<file path="config.mk">
export PLATFORM = ihp-sg13g2
export DESIGN_NAME = if_stage
export DESIGN_NICKNAME = d
export VERILOG_FILES = /design/src/rtl/if_stage_pkg.sv /design/src/rtl/if_id_register.sv /design/src/rtl/if_stage.sv
export SDC_FILE = /design/constraint.sdc
export NUM_CORES = 1
export LEC_CHECK = 0
export BUFFER_PORTS_ARGS = -buffer_cell sg13g2_buf_2
export CAP_MARGIN = 20
export CORE_UTILIZATION = 42
export CTS_CLUSTER_DIAMETER = 80
export CTS_CLUSTER_SIZE = 6
export DETAILED_ROUTE_END_ITERATION = 8
export PLACE_DENSITY = 0.63
export SETUP_SLACK_MARGIN = 0.1
export SYNTH_ARGS = -nofsm -noshare
export SYNTH_HDL_FRONTEND = slang
export SYNTH_SLANG_ARGS = --single-unit
</file>
<file path="constraint.sdc">
create_clock -name clk -period 7.8 [get_ports clk]
set_input_delay 1.17 -clock clk [delete_from_list [all_inputs] [get_ports clk]]
set_output_delay 1.17 -clock clk [all_outputs]
set_load 0.02 [all_outputs]
</file>
<file path="src/rtl/if_stage_pkg.sv">
// Shared pipeline definitions: word width, reset/bubble constants
// and the instruction-fetch state encoding.
package if_stage_pkg;

    localparam int WORD_W = 32;

    localparam logic [WORD_W-1:0] RESET_PC_DEF  = 32'h0000_0000;
    localparam logic [WORD_W-1:0] NOP_INSTR_DEF = 32'h0000_0000;
    localparam logic [WORD_W-1:0] PC_STEP       = 32'd4;

    typedef enum logic [1:0] {
        FETCH = 2'd0,
        HOLD  = 2'd1,
        DRAIN = 2'd2
    } fetch_state_t;

endpackage

</file>
<file path="src/rtl/if_id_register.sv">
// IF/ID pipeline register: bubble beats hold, hold beats load.
// A bubble keeps the old PC+4; only instr and valid are overwritten.
module if_id_register
    import if_stage_pkg::*;
#(
    parameter logic [WORD_W-1:0] NOP_INSTR = NOP_INSTR_DEF
) (
    input  logic              clk,
    input  logic              rst,
    input  logic              hold,
    input  logic              bubble,
    input  logic              load,
    input  logic [WORD_W-1:0] instr_in,
    input  logic [WORD_W-1:0] pc4_in,
    output logic [WORD_W-1:0] instr,
    output logic [WORD_W-1:0] pc_incr4,
    output logic              valid
);

    always_ff @(posedge clk or posedge rst) begin
        if (rst) begin
            instr    <= NOP_INSTR;
            pc_incr4 <= '0;
            valid    <= 1'b0;
        end else if (bubble) begin
            instr    <= NOP_INSTR;
            valid    <= 1'b0;
        end else if (!hold && load) begin
            instr    <= instr_in;
            pc_incr4 <= pc4_in;
            valid    <= 1'b1;
        end
    end

endmodule

</file>
<file path="src/rtl/if_stage.sv">
// Instruction fetch: PC, imem req/ready handshake, skid buffer for
// load-use stalls and branch redirect (DRAIN waits out an in-flight fetch).
module if_stage
    import if_stage_pkg::*;
#(
    parameter logic [WORD_W-1:0] RESET_PC  = RESET_PC_DEF,
    parameter logic [WORD_W-1:0] NOP_INSTR = NOP_INSTR_DEF
) (
    input  logic              clk,
    input  logic              rst,
    input  logic              stall_ID,
    input  logic              branch_taken,
    input  logic [WORD_W-1:0] branch_target,
    output logic              imem_req,
    output logic [WORD_W-1:0] imem_addr,
    input  logic [WORD_W-1:0] imem_rdata,
    input  logic              imem_ready,
    output logic [WORD_W-1:0] instr_ID,
    output logic [WORD_W-1:0] pc_incr4_ID,
    output logic              valid_ID,
    output logic [WORD_W-1:0] pc_IF
);

    fetch_state_t      state, state_n;
    logic [WORD_W-1:0] pc, pc_n;
    logic [WORD_W-1:0] pend, pend_n;
    logic [WORD_W-1:0] skid_instr, skid_instr_n;
    logic [WORD_W-1:0] skid_pc4, skid_pc4_n;
    logic [WORD_W-1:0] pc4;
    logic [WORD_W-1:0] ld_instr, ld_pc4;
    logic              ld, hold, bubble;

    assign pc4       = pc + PC_STEP;
    assign pc_IF     = pc;
    assign imem_addr = pc;
    // Gate with rst so the request drops the instant reset is applied.
    assign imem_req  = !rst && (state != HOLD);

    assign ld_instr = (state == HOLD) ? skid_instr : imem_rdata;
    assign ld_pc4   = (state == HOLD) ? skid_pc4   : pc4;

    always_ff @(posedge clk or posedge rst) begin
        if (rst) begin
            state      <= FETCH;
            pc         <= RESET_PC;
            pend       <= '0;
            skid_instr <= '0;
            skid_pc4   <= '0;
        end else begin
            state      <= state_n;
            pc         <= pc_n;
            pend       <= pend_n;
            skid_instr <= skid_instr_n;
            skid_pc4   <= skid_pc4_n;
        end
    end

    always_comb begin
        state_n      = state;
        pc_n         = pc;
        pend_n       = pend;
        skid_instr_n = skid_instr;
        skid_pc4_n   = skid_pc4;
        ld           = 1'b0;
        hold         = 1'b0;
        bubble       = 1'b0;
        unique case (state)
            FETCH: begin
                if (branch_taken) begin
                    bubble       = 1'b1;
                    skid_instr_n = '0;
                    skid_pc4_n   = '0;
                    if (imem_ready) begin
                        pc_n = branch_target;
                    end else begin
                        pend_n  = branch_target;
                        state_n = DRAIN;
                    end
                end else if (imem_ready) begin
                    pc_n = pc4;
                    if (stall_ID) begin
                        hold         = 1'b1;
                        skid_instr_n = imem_rdata;
                        skid_pc4_n   = pc4;
                        state_n      = HOLD;
                    end else begin
                        ld = 1'b1;
                    end
                end else if (stall_ID) begin
                    hold = 1'b1;
                end else begin
                    bubble = 1'b1;
                end
            end
            HOLD: begin
                if (branch_taken) begin
                    bubble       = 1'b1;
                    skid_instr_n = '0;
                    skid_pc4_n   = '0;
                    pc_n         = branch_target;
                    state_n      = FETCH;
                end else if (stall_ID) begin
                    hold = 1'b1;
                end else begin
                    ld      = 1'b1;
                    state_n = FETCH;
                end
            end
            DRAIN: begin
                bubble = 1'b1;
                if (branch_taken) begin
                    pend_n = branch_target;
                end
                // Youngest redirect wins if it lands with the response.
                if (imem_ready) begin
                    pc_n    = branch_taken ? branch_target : pend;
                    state_n = FETCH;
                end
            end
            default: begin
                state_n = FETCH;
            end
        endcase
    end

    if_id_register #(
        .NOP_INSTR(NOP_INSTR)
    ) u_if_id (
        .clk      (clk),
        .rst      (rst),
        .hold     (hold),
        .bubble   (bubble),
        .load     (ld),
        .instr_in (ld_instr),
        .pc4_in   (ld_pc4),
        .instr    (instr_ID),
        .pc_incr4 (pc_incr4_ID),
        .valid    (valid_ID)
    );

endmodule

</file>
==> flow_summary.json, run 1 <==
{
  "gr-total-overflow": 0,
  "synth_warnings": 1,
  "tap_cells": 0,
  "arrival_ns": 2.84,
  "critPathTopFamily": "buffers and inverters",
  "fin_worst_skew_ns": 0.00914,
  "drv_fanout": 1,
  "ys.flop_type": "dfrbpq_1",
  "placed_cells": 1289,
  "drive_gt1_share_pct": 18.8,
  "cp_slowest_cell": "nor2_1",
  "r2r_end": "skid_pc4[15]",
  "critPathMaxStageDelay_ns": 0.21,
  "grt_max_degree": 17,
  "ios": 199,
  "clock_path_buffers": 3,
  "hp-class": "flip-flop to flip-flop",
  "cts_made_buffers": 49,
  "leakage_nw": 1430,
  "place.gp.congestion": 0.536,
  "syn_nets": 1159,
  "cts.sinks": 195,
  "core_mm2": 0.0419,
  "hold_viol": 0,
  "path_depth": 11,
  "failed_checks": "max-fanout violations",
  "n_antenna_cell": 0,
  "routed-wl-metal4_um": 1040,
  "synth-seq-cells": 195,
  "row_count": 54,
  "cts_setup_buffers": 0,
  "required_ns": 8.04,
  "status": "finished with violations",
  "fin_util_pct": 50.0,
  "routedWlPerCell_um": 29.5,
  "placed_cell_area_mm2": 0.0194,
  "area_delta_synth_final_pct": 18.0,
  "netlist_instances": 1090,
  "grt_pass1_vias": 8764,
  "synth_top_area_share_pct": 53.8,
  "place_ws_ns": 4.85,
  "die-area_mm2": 0.0579,
  "p_per_area_mw_per_mm2": 152,
  "startpoint_type": "input pin",
  "rr_worst_depth": 6,
  "viasPerCell": 6.18,
  "cts_tree": "built",
  "crit_chain": "buf_2 -> nor2b_1 -> a21oi_1 -> nor2_1 -> buf_1 -> buf_1 -> buf_1 -> buf_1 -> buf_1 -> nand3_1 -> o21ai_1",
  "avgSynthCellArea_um2": 16.3,
  "fin_setup_tns_ns": 0,
  "cap_violations": 0,
  "wl_um": 39600,
  "rsz0062_at_grt": "no",
  "start_util_pct": 42.4,
  "relSlewSlack_pct": 80.2,
  "die_h_um": 241,
  "worstMarginPinSlew_ns": 0.496,
  "endpoint": "skid_instr[10]",
  "p_total_mw": 3.19,
  "clkLatencyLatePin_ns": 0.38,
  "path_max_fanout": 8,
  "hold_slack_ns": 0.280,
  "fin_cells": 1341,
  "cts-root-buf": "buf_8",
  "ff2ff_setup_slack_ns": 5.74,
  "critPathBufInv": 6,
  "final_area_mm2": 0.0210,
  "fin_nets": 1409,
  "reg2reg_from": "imem_addr[2]",
  "antenna_found_initial": 0,
  "port_buffers": 198,
  "syn_area_mm2": 0.0178,
  "via_count": 8282,
  "ir_drop_mv": 2.09,
  "drtIter0Drc": 436,
  "crit_type": "input pin to flip-flop",
  "final_cell_mix": "buf_2, dfrbpq_1, o21ai_1",
  "max_freq_mhz": 385,
  "dr.pass1.iters": 4,
  "drc": 0,
  "grt_pass1_wl_um": 60600,
  "seq_area_frac_synth_pct": 53.8,
  "drt-metal2-wl_um": 19800,
  "fin_crit_ns": 2.60,
  "layout_commonest_cell": "buf_2",
  "period_share_pct": 33.3,
  "finalSetupViolations": 0,
  "clk_pin_slew_ns": 0.03,
  "ys_types": 31,
  "postCtsHoldBufs": 0,
  "end_kind": "flip-flop",
  "drv_slew": 0,
  "startpoint": "imem_ready",
  "crit_top_cell": "buf_1",
  "h-tree-depth": 5,
  "setup_ws_ns": 5.20,
  "ant_nets": 0,
  "track_usage_pct": 8.96,
  "hpwl_um": 31700,
  "wl_metal3_um": 18700,
  "die_width_um": 241,
  "post-synth-top-area-cell": "dfrbpq_1",
  "ctsResizeCount": 0,
  "synthTopCellsByArea": "dfrbpq_1, o21ai_1, nand2_1"
}
[layout make-up]
cell class / count / area [µm²]
Clock buffer: 49 / 1500
Clock inverter: 3 / 16.3
Fill cell: 2461 / 21000
Inverter: 125 / 680
Multi-Input combinational cell: 650 / 6540
Sequential cell: 195 / 9550
Timing Repair Buffer: 319 / 2670
[worst min-delay path by stage]
| stage | startpoint | end | cells past startpoint | slack [ns] |
|---|---|---|---|---|
| 2_1_floorplan | skid_pc4[12] | skid_pc4[12] | 2 | 0.26 |
| 3_3_place_gp | skid_pc4[20] | skid_pc4[20] | 2 | 0.27 |
| 3_5_place_dp | u_if_id.pc_incr4[5] | u_if_id.pc_incr4[5] | 2 | 0.28 |
| 4_1_cts | u_if_id.pc_incr4[5] | u_if_id.pc_incr4[5] | 2 | 0.28 |
| 5_1_grt | skid_pc4[15] | skid_pc4[15] | 2 | 0.30 |
| 6_report | u_if_id.pc_incr4[6] | u_if_id.pc_incr4[6] | 2 | 0.28 |
[report_power, final]
part / switching [mW] / internal [mW]
clock: 0.302 / 0.610
combinational: 0.343 / 0.213
sequential: 0.105 / 1.62
total: 0.750 / 2.44
[kinds of logic (layout without fill, tap and decap cells)]
logic type / after synthesis / in the layout / share of synthesized area, %
buffers and inverters: 245 / 496 / 9.45
and+or+nand+nor: 263 / 263 / 12.8
xor gates and xnor gates: 29 / 29 / 2.37
DFF: 195 / 195 / 53.8
muxes: 39 / 39 / 3.98
AOI/OAI and AO/OA: 319 / 319 / 17.6
[sequential cells by signal (all words and copies together) (netlist names)]
signal / count
u_if_id.instr: 32
u_if_id.pc_incr4: 32
imem_addr: 32
u_if_id.valid: 1
pend: 32
skid_pc4: 32
state: 2
skid_instr: 32
[synthesized netlist by cell type (3+ instances only)]
master / n
dfrbpq_1: 195
and4_1: 3
o21ai_1: 166
nand3_1: 49
buf_8: 4
and3_1: 12
buf_2: 23
a22oi_1: 68
nand2_1: 107
buf_1: 90
a221oi_1: 5
nor3_1: 14
xnor2_1: 25
nor4_1: 4
nor2b_1: 5
nor2_1: 25
a21oi_1: 56
inv_1: 125
a21o_1: 23
buf_4: 3
nand4_1: 14
mux2_1: 39
and2_1: 10
xor2_1: 4
nand2b_1: 13
[per-layer routing]
layer | GRT usage (%) | part of all wire [%]
Metal2 | 20.9 | 50
Metal3 | 15.3 | 47
Metal4 | 0.166 | 2.6
Metal5 | 0 | 0.048
[worst min-delay path, cell delays in order (launching register included)]
cell      delay [ns]
dfrbpq_1        0.17
nand2_1         0.04
o21ai_1         0.04
No activity file was read; power rests on OpenSTA's default activity.
==> inputs of run 2 (changes only) <==
ABC_AREA = 1   (was not set)
clock period = 2.45 ns   (was 7.8 ns; I/O delays follow)
==> flow_summary.json, run 2 <==
{
  "status": "finished with violations",
  "failed_checks": "max-fanout violations",
  "cp_slowest_cell": "dfrbpq_2",
  "period_share_pct": 97.6,
  "hold_viol": 0,
  "n_antenna_cell": 0,
  "place_ws_ns": -0.0630,
  "leakage_nw": 1330,
  "synth_top_area_share_pct": 55.0,
  "p_total_mw": 13.4,
  "fin_crit_ns": 2.39,
  "netlist_instances": 1114,
  "setup_ws_ns": 0.0593,
  "end_kind": "flip-flop",
  "arrival_ns": 2.65,
  "seq_area_frac_synth_pct": 55.0,
  "worstMarginPinSlew_ns": 0.453,
  "grt_pass1_vias": 8885,
  "synth-seq-cells": 195,
  "max_freq_mhz": 418,
  "die_width_um": 238,
  "drive_gt1_share_pct": 20.8,
  "area_delta_synth_final_pct": 22.6,
  "crit_chain": "nand2_2 -> nor3_2 -> nand4_1 -> buf_2 -> nor3_2 -> nand4_1 -> nor3_2 -> nand4_1 -> nor3_2 -> nand3_1 -> buf_1 -> buf_1 -> buf_1 -> buf_1 -> buf_1 -> buf_1 -> buf_2 -> xnor2_1 -> inv_1 -> a21oi_1 -> a21o_1",
  "ios": 199,
  "cts-root-buf": "buf_8",
  "startpoint_type": "flip-flop",
  "ys_types": 25,
  "ys.flop_type": "dfrbpq_1",
  "gr-total-overflow": 0,
  "finalSetupViolations": 0,
  "viasPerCell": 5.91,
  "clk_pin_slew_ns": 0.03,
  "hp-class": "input pin to flip-flop",
  "row_count": 53,
  "grt_pass1_wl_um": 59000,
  "wl_um": 37900,
  "register_area_mm2": 0.00956,
  "cts.sinks": 195,
  "syn_area_mm2": 0.0174,
  "path_max_fanout": 3,
  "avgSynthCellArea_um2": 15.6,
  "clkLatencyLatePin_ns": 0.37,
  "layout_commonest_cell": "buf_2",
  "ant_nets": 0,
  "fin_worst_skew_ns": 0.00412,
  "core_mm2": 0.0406,
  "synth_warnings": 1,
  "drv_fanout": 1,
  "tap_cells": 0,
  "synth.top_cells.by_count": "dfrbpq_1, o21ai_1, inv_1",
  "cap_violations": 0,
  "die-area_mm2": 0.0568,
  "post-synth-top-area-cell": "dfrbpq_1",
  "required_ns": 2.71,
  "cts_tree": "built",
  "grt_max_degree": 17,
  "dr.pass1.iters": 5,
  "crit_top_cell": "buf_1",
  "via_count": 8488,
  "p_per_area_mw_per_mm2": 628,
  "place.gp.congestion": 0.540,
  "syn_nets": 1183,
  "final_cell_mix": "buf_2, dfrbpq_1, o21ai_1",
  "rsz0062_at_grt": "yes",
  "synth_most_common_cell": "dfrbpq_1",
  "die_h_um": 238,
  "hpwl_um": 29700,
  "fill_cells": 2325,
  "start_util_pct": 42.8,
  "crit_type": "flip-flop to flip-flop",
  "routedWlPerCell_um": 26.4,
  "cts_made_buffers": 49,
  "h-tree-depth": 5,
  "drv_slew": 0,
  "drc": 0,
  "multi_input_area_mm2": 0.00628,
  "critPathMaxStageDelay_ns": 0.19,
  "ir_drop_mv": 14.0,
  "port_buffers": 198,
  "clock_path_buffers": 3,
  "track_usage_pct": 8.73,
  "relSlewSlack_pct": 81.9,
  "drtIter0Drc": 387,
  "synthTopCellsByArea": "dfrbpq_1, o21ai_1, a21oi_1",
  "postCtsHoldBufs": 0,
  "antenna_found_initial": 0,
  "fin_nets": 1504
}
==> run 2: changes by cell type after synthesis, moves of 25 or more <==
cell,before,now
mux2_1,39,4
nor2_1,25,90
nand3_1,49,8
a221oi_1,5,30
a22oi_1,68,37
a21oi_1,56,98
==> run 2: power by group <==
group / total (mW) / internal (mW) / switching (mW)
Sequential: 6.64 / 6.10 / 0.540
Clock: 2.90 / 1.94 / 0.958
Combinational: 3.84 / 1.43 / 2.41
Total: 13.4 / 9.46 / 3.91
==> run 2: worst max-delay path, delay by kind of cell, from the launching register on <==
kind,cells,cell delay (ns)
simple gates,9,1.11
flops,1,0.19
buf+inv,9,0.68
compound gates,2,0.17
xor+xnor,1,0.12
==> run 2: logic make-up after synthesis <==
family          count (synthesis)  share of synthesized area (%)
simple gates                  274                           12.5
buf+inv                       249                           9.19
compound gates                375                           21.4
xor+xnor                       17                           1.42
flops                         195                           55.0
mux                             4                          0.418
==> run 2: timing repair <==
action | 4_1_cts | 5_1_grt
pin swaps | 3 | 9
endpoints found under the setup margin | 15 | 28
resized for setup | 3 | 25
setup buffers | 9 | 19
==> run 2: worst paths after layout <==
check                                       start                   end  slack (ns)  cells past startpoint
worst max-delay path                 imem_addr[3]  u_if_id.pc_incr4[23]        0.06                     21
worst min-delay path                imem_rdata[2]         skid_instr[2]        0.19                      3
worst max register to register       imem_addr[3]  u_if_id.pc_incr4[23]        0.06                     21
worst min register to register  u_if_id.instr[19]     u_if_id.instr[19]        0.29                      2
max in group asynchronous                     rst  u_if_id.pc_incr4[14]        1.41                      6
min in group asynchronous                     rst         skid_instr[8]        0.29                      2
==> run 2: metrics by stage <==
step | utilization [%] | setup TNS [ns] | cells | hold WS [ns] | cell area (µm²)
after CTS | 51.9 | 0 | 1417 | 0.155 | 21100
after global routing | 52.5 | -2.84 | 1436 | 0.161 | 21300
final | 52.5 | 0 | 1436 | 0.189 | 21300
after floorplan | - | -2.30 | 1114 | 0.269 | 17400
after detailed placement | 48.0 | -0.343 | 1356 | 0.280 | 19500
after global placement | 48.0 | -0.0547 | 1356 | 0.278 | 19500
==> run 2: final cells by class <==
cell class,instances,share of cell area (%)
Clock buffer,49,7.07
Multi-Input combinational cell,670,29.5
Timing Repair Buffer,376,14.7
Sequential cell,195,44.9
Inverter,143,3.72
Clock inverter,3,0.0767
==> run 2: metal layers <==
layer	share of wire, %	track usage, %	wire, µm
Metal2	51	20.5	19200
Metal3	47	14.8	17700
Metal4	2.3	0.0911	870
Metal5	0	0	0
==> inputs of run 3 (changes only) <==
CTS_BUF_LIST = sg13g2_buf_4   (was not set)
==> flow_summary.json, run 3 (synthesis gave the netlist of run 2 again) <==
{
  "rsz0062_at_grt": "yes",
  "wl_um": 37900,
  "hp-class": "input pin to flip-flop",
  "leakage_nw": 1350,
  "fin_setup_tns_ns": 0,
  "gr-total-overflow": 0,
  "startpoint_type": "flip-flop",
  "cts_made_buffers": 49,
  "end_kind": "flip-flop",
  "die_width_um": 238,
  "n_antenna_cell": 0,
  "fin_nets": 1507,
  "drtIter0Drc": 376,
  "routedWlPerCell_um": 26.3,
  "p_per_area_mw_per_mm2": 582,
  "placed_cell_area_mm2": 0.0195,
  "antenna_found_initial": 0,
  "worstMarginPinSlew_ns": 0.438,
  "postCtsHoldBufs": 0,
  "fin_worst_skew_ns": 0.0122,
  "hpwl_um": 29700,
  "port_buffers": 198,
  "h-tree-depth": 5,
  "tap_cells": 0,
  "final_cell_mix": "buf_2, dfrbpq_1, o21ai_1",
  "via_count": 8486,
  "status": "finished with violations",
  "row_count": 53,
  "hold_slack_ns": 0.165,
  "grt_pass1_vias": 8861,
  "cp_slowest_cell": "dfrbpq_2",
  "drv_fanout": 1,
  "drive_gt1_share_pct": 20.5,
  "final_area_mm2": 0.0205,
  "layout_commonest_cell": "buf_2",
  "cts-root-buf": "buf_4",
  "area_delta_synth_final_pct": 18.2,
  "viasPerCell": 5.90,
  "cts.sinks": 195,
  "core_mm2": 0.0406,
  "dr.pass1.iters": 5,
  "period_share_pct": 98.9,
  "crit_chain": "nand2_2 -> nor3_2 -> nand4_1 -> buf_2 -> nor3_2 -> nand4_1 -> nor3_2 -> nand4_1 -> nor3_2 -> nand3_1 -> buf_1 -> buf_1 -> buf_1 -> buf_1 -> buf_1 -> buf_1 -> buf_2 -> buf_1 -> and2_2 -> inv_4 -> a21oi_2 -> a21o_1",
  "clkLatencyLatePin_ns": 0.39,
  "finalSetupViolations": 0,
  "cts_tree": "built",
  "drc": 0,
  "start_util_pct": 42.8,
  "clock_path_buffers": 3,
  "arrival_ns": 2.70,
  "path_max_fanout": 3,
  "hold_viol": 0,
  "die_h_um": 238,
  "die-area_mm2": 0.0568,
  "failed_checks": "max-fanout violations",
  "track_usage_pct": 8.72,
  "fill_cells": 2395,
  "ant_nets": 0,
  "grt_max_degree": 17,
  "ir_drop_mv": 15.1,
  "required_ns": 2.73,
  "ios": 199,
  "grt_pass1_wl_um": 59000,
  "cap_violations": 0,
  "relSlewSlack_pct": 82.5,
  "place.gp.congestion": 0.540,
  "crit_top_cell": "buf_1",
  "clk_pin_slew_ns": 0.05,
  "crit_type": "flip-flop to flip-flop",
  "critPathMaxStageDelay_ns": 0.20,
  "fin_crit_ns": 2.42,
  "drv_slew": 0,
  "max_freq_mhz": 413
}
-- run 3: worst max-delay path: cells and delay by family, from the launching register on --
family,cells,cell delay (ns)
flip-flops,1,0.20
AND/OR/NAND/NOR,10,1.23
AO/OA/AOI/OAI,2,0.16
buffers and inverters,10,0.74
-- run 3: path summary, 6_finish.rpt --
kind	from	endpoint	cells after the start	slack (ns)
setup / recovery	imem_addr[3]	u_if_id.pc_incr4[22]	22	0.03
hold / removal	imem_rdata[4]	skid_instr[4]	3	0.17
setup reg to reg	imem_addr[3]	u_if_id.pc_incr4[22]	22	0.03
hold reg to reg	u_if_id.instr[19]	u_if_id.instr[19]	2	0.29
max in group asynchronous	rst	skid_pc4[19]	6	1.44
min in group asynchronous	rst	skid_instr[8]	2	0.27
-- run 3: timing repair --
action	4_1_cts	5_1_grt
cloned	0	0
setup endpoints to repair	16	28
gates resized for setup	3	23
setup buffers	10	21
pin swaps	3	11
-- run 3: report_power, final --
part           switching [mW]  total (mW)  internal [mW]
clock network           0.746        1.48          0.736
registers               0.538        6.61           6.08
logic                    2.41        3.85           1.43
-- run 3: layout make-up --
class,count,area (µm²),area share [%]
sequential,195,9560,46.6
inverter,143,791,3.85
timing repair buffer,379,3170,15.4
multi-input combinational,670,6270,30.6
clock buffer,49,711,3.47
clock inverter,3,16.3,0.0796
-- run 3: per-layer routing --
| metal | vias up | global-route usage (%) | wire [µm] |
|---|---|---|---|
| Metal5 | - | 0 | 0 |
| Metal4 | 0 | 0.0683 | 844 |
| Metal2 | 3870 | 20.6 | 19300 |
| Metal1 | 4478 | - | - |
| Metal3 | 138 | 14.8 | 17800 |
-- run 3: through the flow --
stage          cells  utilization (%)  total power [mW]  setup WS [ns]
3_3_place_gp    1356             48.0              10.4        -0.0212
5_1_grt         1439             50.6              12.7         -0.197
6_report        1439             50.6              11.9         0.0273
3_5_place_dp    1356             48.0              10.5        -0.0630
2_1_floorplan   1114                -              9.03         -0.229
4_1_cts         1418             50.0              12.0         0.0604
